==> src/rtl/register_bank_be.sv <==
// ---------------------------------------------------------------------------
// register_bank_be
//
// Parametrised register bank that sits between the UART command parser and
// user logic. It holds DEPTH_RW read/write registers followed by DEPTH_RO
// read-only registers in one flat address map; anything above is unmapped.
//
//   Address map
//     0 .. DEPTH_RW-1                    RW registers (o_mem)
//     DEPTH_RW .. DEPTH_RW+DEPTH_RO-1    RO shadow registers
//     DEPTH_RW+DEPTH_RO ..               unmapped (read 0 + o_r_err)
//
// Features: byte-enabled writes, per-register write strobes, self-clearing
// "pulse" registers (PULSE_MASK), a coherent shadow snapshot of the RO
// inputs (i_ro_capture), a pipelined read port with 1 or 2 cycles of
// latency, and read/write address-error flags.
//
// Ports
//   clk           clock
//   i_reset       synchronous active-high reset
//   i_w_en        write request (one per cycle)
//   i_w_addr      write address
//   i_w_value     write data
//   i_w_be        byte enables, bit k covers bits [8k+7:8k]
//   i_r_en        read request (one per cycle)
//   i_r_addr      read address
//   o_r_value     read data, meaningful only while o_r_valid is high
//   o_r_valid     one-cycle read-data pulse
//   o_r_err       high with o_r_valid for an unmapped read address
//   o_w_err       one-cycle pulse after a write to an RO/unmapped address
//   o_w_strobe    bit i pulses the cycle after an accepted write to reg i
//   o_mem         live contents of the RW registers
//   i_mem_ro      live read-only sources
//   i_ro_capture  copy all i_mem_ro into the shadow bank
// ---------------------------------------------------------------------------
module register_bank_be #(
  parameter int                  WIDTH        = 32,
  parameter int                  DEPTH_RW     = 16,
  parameter int                  DEPTH_RO     = 16,
  parameter int                  ADDR_WIDTH   = 8,
  parameter int                  READ_LATENCY = 1,
  parameter logic [DEPTH_RW-1:0] PULSE_MASK   = '0
) (
  input  logic                               clk,
  input  logic                               i_reset,
  input  logic                               i_w_en,
  input  logic [ADDR_WIDTH-1:0]              i_w_addr,
  input  logic [WIDTH-1:0]                   i_w_value,
  input  logic [WIDTH/8-1:0]                 i_w_be,
  input  logic                               i_r_en,
  input  logic [ADDR_WIDTH-1:0]              i_r_addr,
  output logic [WIDTH-1:0]                   o_r_value,
  output logic                               o_r_valid,
  output logic                               o_r_err,
  output logic                               o_w_err,
  output logic [DEPTH_RW-1:0]                o_w_strobe,
  output logic [DEPTH_RW-1:0][WIDTH-1:0]     o_mem,
  input  logic [DEPTH_RO-1:0][WIDTH-1:0]     i_mem_ro,
  input  logic                               i_ro_capture
);

  localparam int BYTES = WIDTH / 8;

  // Region boundaries are one bit wider than the address so that a fully
  // populated map (DEPTH_RW+DEPTH_RO == 2**ADDR_WIDTH) still compares
  // correctly as unsigned values.
  localparam logic [ADDR_WIDTH:0] RO_BASE = (ADDR_WIDTH+1)'(DEPTH_RW);
  localparam logic [ADDR_WIDTH:0] RO_END  = (ADDR_WIDTH+1)'(DEPTH_RW + DEPTH_RO);

  logic [DEPTH_RW-1:0]            w_hit;
  logic                           w_bad;
  logic [DEPTH_RO-1:0][WIDTH-1:0] shadow;
  logic [WIDTH-1:0]               rd_data;
  logic                           rd_unmapped;
  logic [WIDTH-1:0]               s1_value;
  logic                           s1_valid;
  logic                           s1_err;

  // Write decode: one-hot hit vector over the RW registers, plus an error
  // flag for any write that lands in the RO or unmapped region.
  always_comb begin
    w_hit = '0;
    for (int i = 0; i < DEPTH_RW; i++) begin
      if (i_w_en && (i_w_addr == ADDR_WIDTH'(i))) begin
        w_hit[i] = 1'b1;
      end
    end
    w_bad = i_w_en && ({1'b0, i_w_addr} >= RO_BASE);
  end

  // RW storage. Only enabled bytes are updated; a hit with no byte enables
  // leaves the register untouched. Pulse registers fall back to zero on any
  // cycle they are not written, so a single write is visible for exactly one
  // cycle while back-to-back writes keep the newest value.
  always_ff @(posedge clk) begin
    if (i_reset) begin
      o_mem <= '0;
    end else begin
      for (int i = 0; i < DEPTH_RW; i++) begin
        if (w_hit[i]) begin
          for (int k = 0; k < BYTES; k++) begin
            if (i_w_be[k]) begin
              o_mem[i][8*k +: 8] <= i_w_value[8*k +: 8];
            end
          end
        end else if (PULSE_MASK[i]) begin
          o_mem[i] <= '0;
        end
      end
    end
  end

  // Write side-band pulses: strobe for accepted RW writes (even with no byte
  // enables) and an error pulse for RO/unmapped writes.
  always_ff @(posedge clk) begin
    if (i_reset) begin
      o_w_strobe <= '0;
      o_w_err    <= 1'b0;
    end else begin
      o_w_strobe <= w_hit;
      o_w_err    <= w_bad;
    end
  end

  // Shadow bank: the RO inputs are only ever observed through this snapshot,
  // so software sees a mutually consistent set of values.
  always_ff @(posedge clk) begin
    if (i_reset) begin
      shadow <= '0;
    end else if (i_ro_capture) begin
      shadow <= i_mem_ro;
    end
  end

  // Read mux. It looks at the current register and shadow contents, so a
  // same-cycle write or capture is not yet visible (read-before-write).
  always_comb begin
    rd_data     = '0;
    rd_unmapped = ({1'b0, i_r_addr} >= RO_END);
    for (int i = 0; i < DEPTH_RW; i++) begin
      if (i_r_addr == ADDR_WIDTH'(i)) begin
        rd_data = o_mem[i];
      end
    end
    for (int j = 0; j < DEPTH_RO; j++) begin
      if (i_r_addr == ADDR_WIDTH'(DEPTH_RW + j)) begin
        rd_data = shadow[j];
      end
    end
  end

  // First read stage. Data and error only load on an accepted read so they
  // hold their last value between pulses; reset flushes the valid bit.
  always_ff @(posedge clk) begin
    if (i_reset) begin
      s1_valid <= 1'b0;
      s1_value <= '0;
      s1_err   <= 1'b0;
    end else begin
      s1_valid <= i_r_en;
      if (i_r_en) begin
        s1_value <= rd_data;
        s1_err   <= rd_unmapped;
      end
    end
  end

  // READ_LATENCY == 2 adds one more output register; any other value is
  // treated as the single-stage configuration.
  generate
    if (READ_LATENCY == 2) begin : g_lat2
      logic [WIDTH-1:0] s2_value;
      logic             s2_valid;
      logic             s2_err;

      always_ff @(posedge clk) begin
        if (i_reset) begin
          s2_valid <= 1'b0;
          s2_value <= '0;
          s2_err   <= 1'b0;
        end else begin
          s2_valid <= s1_valid;
          if (s1_valid) begin
            s2_value <= s1_value;
            s2_err   <= s1_err;
          end
        end
      end

      assign o_r_value = s2_value;
      assign o_r_valid = s2_valid;
      assign o_r_err   = s2_err;
    end else begin : g_lat1
      assign o_r_value = s1_value;
      assign o_r_valid = s1_valid;
      assign o_r_err   = s1_err;
    end
  endgenerate

endmodule

==> config.mk <==
export PLATFORM = asap7
export DESIGN_NAME = register_bank_be
export DESIGN_NICKNAME = d
export VERILOG_FILES = /design/src/rtl/register_bank_be.sv
export SDC_FILE = /design/constraint.sdc
export NUM_CORES = 2
export LEC_CHECK = 0
export ABC_AREA = 0
export BUFFER_PORTS_ARGS = -buffer_cell BUFx4_ASAP7_75t_R
export CORE_ASPECT_RATIO = 1.4
export CORE_MARGIN = 2
export CORE_UTILIZATION = 51
export CORNER = BC
export DETAILED_ROUTE_END_ITERATION = 8
export GPL_TIMING_DRIVEN = 0
export PLACE_DENSITY = 0.75
export SYNTH_ARGS = -nofsm -noshare
export SYNTH_HDL_FRONTEND = slang
export SYNTH_SLANG_ARGS = --single-unit
==> constraint.sdc <==
# times in ps, capacitances in fF
create_clock -name clk -period 360 [get_ports clk]
set_input_delay 72 -clock clk [delete_from_list [all_inputs] [get_ports clk]]
set_output_delay 72 -clock clk [all_outputs]
set_load 2 [all_outputs]
==> PnR_summary.wiki <==
{| class="wikitable"
! Metric !! Value
|-
| Top Ports || 1132
|-
| Kind of launch point of the worst setup path || primary input
|-
| Maximum number of pins on one net before global-route repair || 29
|-
| Number of failing hold endpoints at the final stage || 0
|-
| Result of the run || finished, violations left
|-
| Area overhead of the layout relative to synthesis || 21.28%
|-
| Final Net Count || 7291
|-
| Clock latency at the later pin of the worst-skew pair || 81 ps
|-
| Post-synthesis cell area || 731.7 um^2
|-
| Ys Warns || 1
|-
| First-pass GRT wire length || 44970 um
|-
| Starting utilization of the core area || 51.46%
|-
| Share of the core filled with cells || 62.42%
|-
| Count of hold buffers inserted by post-cts repair || 0
|-
| Portion of the post-synthesis area used by sequential elements || 42.84%
|-
| Die footprint || 1758 um^2
|-
| Cell type with the highest occurrence count on the critical path || BUFx2_ASAP7_75t_R
|-
| Asr flop ratio synth || 0%
|-
| Sum of routed wire length over all layers || 34660 um
|-
| Peak supply drop || 11.51 mV
|-
| Number of search-and-repair iterations in the first detailed-routing pass || 5
|-
| Post-Synthesis Cells || 5548
|-
| Period utilization || 103.3%
|-
| Routed wire length on M4 || 7041 um
|-
| Cell with the largest stage delay on the worst path || BUFx2_ASAP7_75t_R
|-
| Vias || 67630
|-
| Worst setup margin || -11.89 ps
|-
| Final HPWL from detailed placement || 29280 um
|-
| Clock tree from TritonCTS || built
|-
| Global placement routability congestion || 0.7170
|-
| Number of endpoints failing setup at the final stage || 16
|-
| Tot GR Track Use || 22.36%
|-
| Cell at the root of the clock tree || BUFx16f_ASAP7_75t_R
|-
| Clock-pin slew reported for the worst setup and hold paths after clock tree synthesis || 24 ps
|-
| DIE WIDTH || 36.01 um
|-
| Max-slew headroom at the worst pin || 63.91%
|-
| # clock sinks || 1075
|-
| Via count of the first global-routing pass || 56540
|-
| Worst-case clock skew || 10.48 ps
|-
| Crit-path cells || BUFx4, NOR2x1, AND4x1, BUFx2, AND2x2, BUFx2, BUFx2, AO21x1, OA21x2, AND3x1, OA222x2, AND3x1, OA21x2, OA222x2, AOI21x1
|-
| Leakage power || 637.3 nW
|-
| Vias per cell || 9.423
|-
| Max stage delay on crit path || 37 ps
|-
| Total overflow reported by the global router || 0
|-
| H-tree level count || 2
|-
| Min Hold Slack || 13.33 ps
|-
| Routed M2 length || 8217 um
|-
| Routed length on M3 || 16760 um
|-
| Setup repair after global routing missed its margin || true
|-
| Number of nets with antenna violations after routing || 0
|-
| Commonest register cell after synthesis || DFFHQNx1_ASAP7_75t_R
|-
| Power per standard cell area || 11130 nW/um^2
|-
| Critical path data required time || 433 ps
|-
| Violated checks || setup timing
|-
| Largest buffer count on any clock path || 3
|-
| Share of post-route cells with drive strength above 1 || 49.73%
|-
| Count of standard-cell rows || 165
|-
| Port Buffer Count || 1123
|-
| Critical path capture point type || flop
|-
| Starting DRT DRC Count || 2101
|-
| #FFs+latches synth || 1075
|-
| Die extent in y || 48.82 um
|-
| Detailed-route wire length per cell || 4.829 um
|-
| Final max-slew violation count || 0
|-
| Shortest period the worst path allows || 371.9 ps
|-
| Number of buffers added by the clock tree synthesis step || 51
|-
| Max-Cap Viols || 0
|-
| Mean post-synth cell area || 0.1319 um^2
|-
| Area inside the core boundary || 1422 um^2
|-
| Residual DRC || 0
|-
| Start-to-end type of the worst setup path || primary input to flop
|-
| Worst Max-Slew Pin Slew || 115.5 ps
|-
| Max Clock Freq || 2.689 GHz
|-
| Synthesized Nets || 6117
|-
| Number of diodes || 0
|-
| Max Fanout on Critical Path || 10
|-
| Class of the tightest hold or removal check || primary input to flop
|-
| WP data arrival || 445 ps
|-
| Unique masters post-synth || 33
|}
-- synthesized netlist by cell type, types with 46 or more instances --
master / instances / area share [%]
OR2x2_ASAP7_75t_R: 67 / 0.80
OA211x2_ASAP7_75t_R: 1098 / 18
DFFHQNx1_ASAP7_75t_R: 1075 / 43
AO221x1_ASAP7_75t_R: 72 / 1.4
NAND2x1_ASAP7_75t_R: 609 / 7.3
OA22x2_ASAP7_75t_R: 94 / 1.9
AND2x2_ASAP7_75t_R: 76 / 0.91
OA21x2_ASAP7_75t_R: 150 / 2.1
AO21x1_ASAP7_75t_R: 718 / 8.6
AND3x1_ASAP7_75t_R: 64 / 0.77
BUFx2_ASAP7_75t_R: 550 / 5.5
OR3x1_ASAP7_75t_R: 46 / 0.55
INVx1_ASAP7_75t_R: 582 / 3.5
OA222x2_ASAP7_75t_R: 80 / 1.9
-- cell type report --
| class | count | area, um^2 |
|---|---|---|
| buffer | 562 | 41.55 |
| clock buffer | 81 | 27.09 |
| clock inverter | 14 | 1.954 |
| fill | 7539 | 534.4 |
| inverter | 582 | 25.46 |
| multi-input combinational | 3327 | 351.2 |
| sequential | 1075 | 313.5 |
| tap | 413 | 12.04 |
| timing repair buffer | 1123 | 114.6 |
-- cells in the final DEF (no fill, tap or decap), types with 80 or more instances in the layout --
master	n
BUFx4_ASAP7_75t_R	1123
OA211x2_ASAP7_75t_R	1098
OA222x2_ASAP7_75t_R	80
INVx1_ASAP7_75t_R	582
OA21x2_ASAP7_75t_R	150
BUFx2_ASAP7_75t_R	550
NAND2x1_ASAP7_75t_R	609
OA22x2_ASAP7_75t_R	94
DFFHQNx1_ASAP7_75t_R	1075
AO21x1_ASAP7_75t_R	718
-- power by group --
| part | internal, mW | switching (mW) |
|---|---|---|
| registers | 4.65 | 0.121 |
| logic | 0.579 | 0.569 |
| clock network | 2.25 | 1.70 |
| total | 7.48 | 2.39 |
-- state kept, by name, summed over array words and instances, names as in the netlist --
signal	cells
o_r_err	1
o_r_value	32
o_mem	512
o_w_strobe	16
o_r_valid	1
o_w_err	1
shadow	512
-- timing repair --
| action | CTS | global route |
|---|---|---|
| gates resized for setup | 1 | 7 |
| gates cloned | 0 | 0 |
| setup buffers | 0 | 0 |
| endpoints found under the setup margin | 3 | 10 |
-- stage by stage --
| step | TNS (ps) | cell area, um^2 | setup WS [ps] | power, mW | cells |
|---|---|---|---|---|---|
| after CTS | 0 | 887.4 | 0.9403 | 9.807 | 7179 |
| after global routing | -1.054 | 887.4 | -0.5433 | 9.958 | 7177 |
| final | -69.77 | 887.4 | -11.89 | 9.876 | 7177 |
| after floorplan | 0 | 731.7 | 0.5819 | 5.600 | 5548 |
| after global placement | -2254 | 858.4 | -94.45 | 6.035 | 7084 |
| after detailed placement | -2294 | 858.4 | -96.70 | 6.043 | 7084 |
-- cells by family (layout without fill, tap and decap cells) --
logic type,after synthesis,after routing,share of synthesized area [%]
flops,1075,1075,42.84
buf+inv,1146,2362,9.158
compound gates,2374,2374,36.45
simple gates,953,953,11.55
-- worst max-delay path: cells and delay by family --
kind	cells	cell delay, ps
simple gates	5	112
compound gates	6	128
buf+inv	4	112
-- final timing paths --
| kind | startpoint | to | slack, ps | cells after the start |
|---|---|---|---|---|
| setup / recovery | i_r_addr[6] | o_r_value[20]$_SDFFE_PP0P_ | -12 | 15 |
| hold / removal | i_mem_ro[137] | shadow[137]$_SDFFE_PP0P_ | 13 | 2 |
| setup reg to reg | o_mem[104]$_SDFFE_PP0P_ | o_r_value[8]$_SDFFE_PP0P_ | 59 | 11 |
| hold reg to reg | o_r_value[31]$_SDFFE_PP0P_ | o_r_value[31]$_SDFFE_PP0P_ | 42 | 1 |
-- per-layer routing --
layer  share of wire (%)  global-route usage, %
M2                    24                  37.53
M3                    48                  47.18
M4                    20                  15.30
M5                   7.2                  9.212
M6                  0.42                 0.3334
M7                 0.038                0.05013
Note: power is estimated with default switching activity, not from simulation.
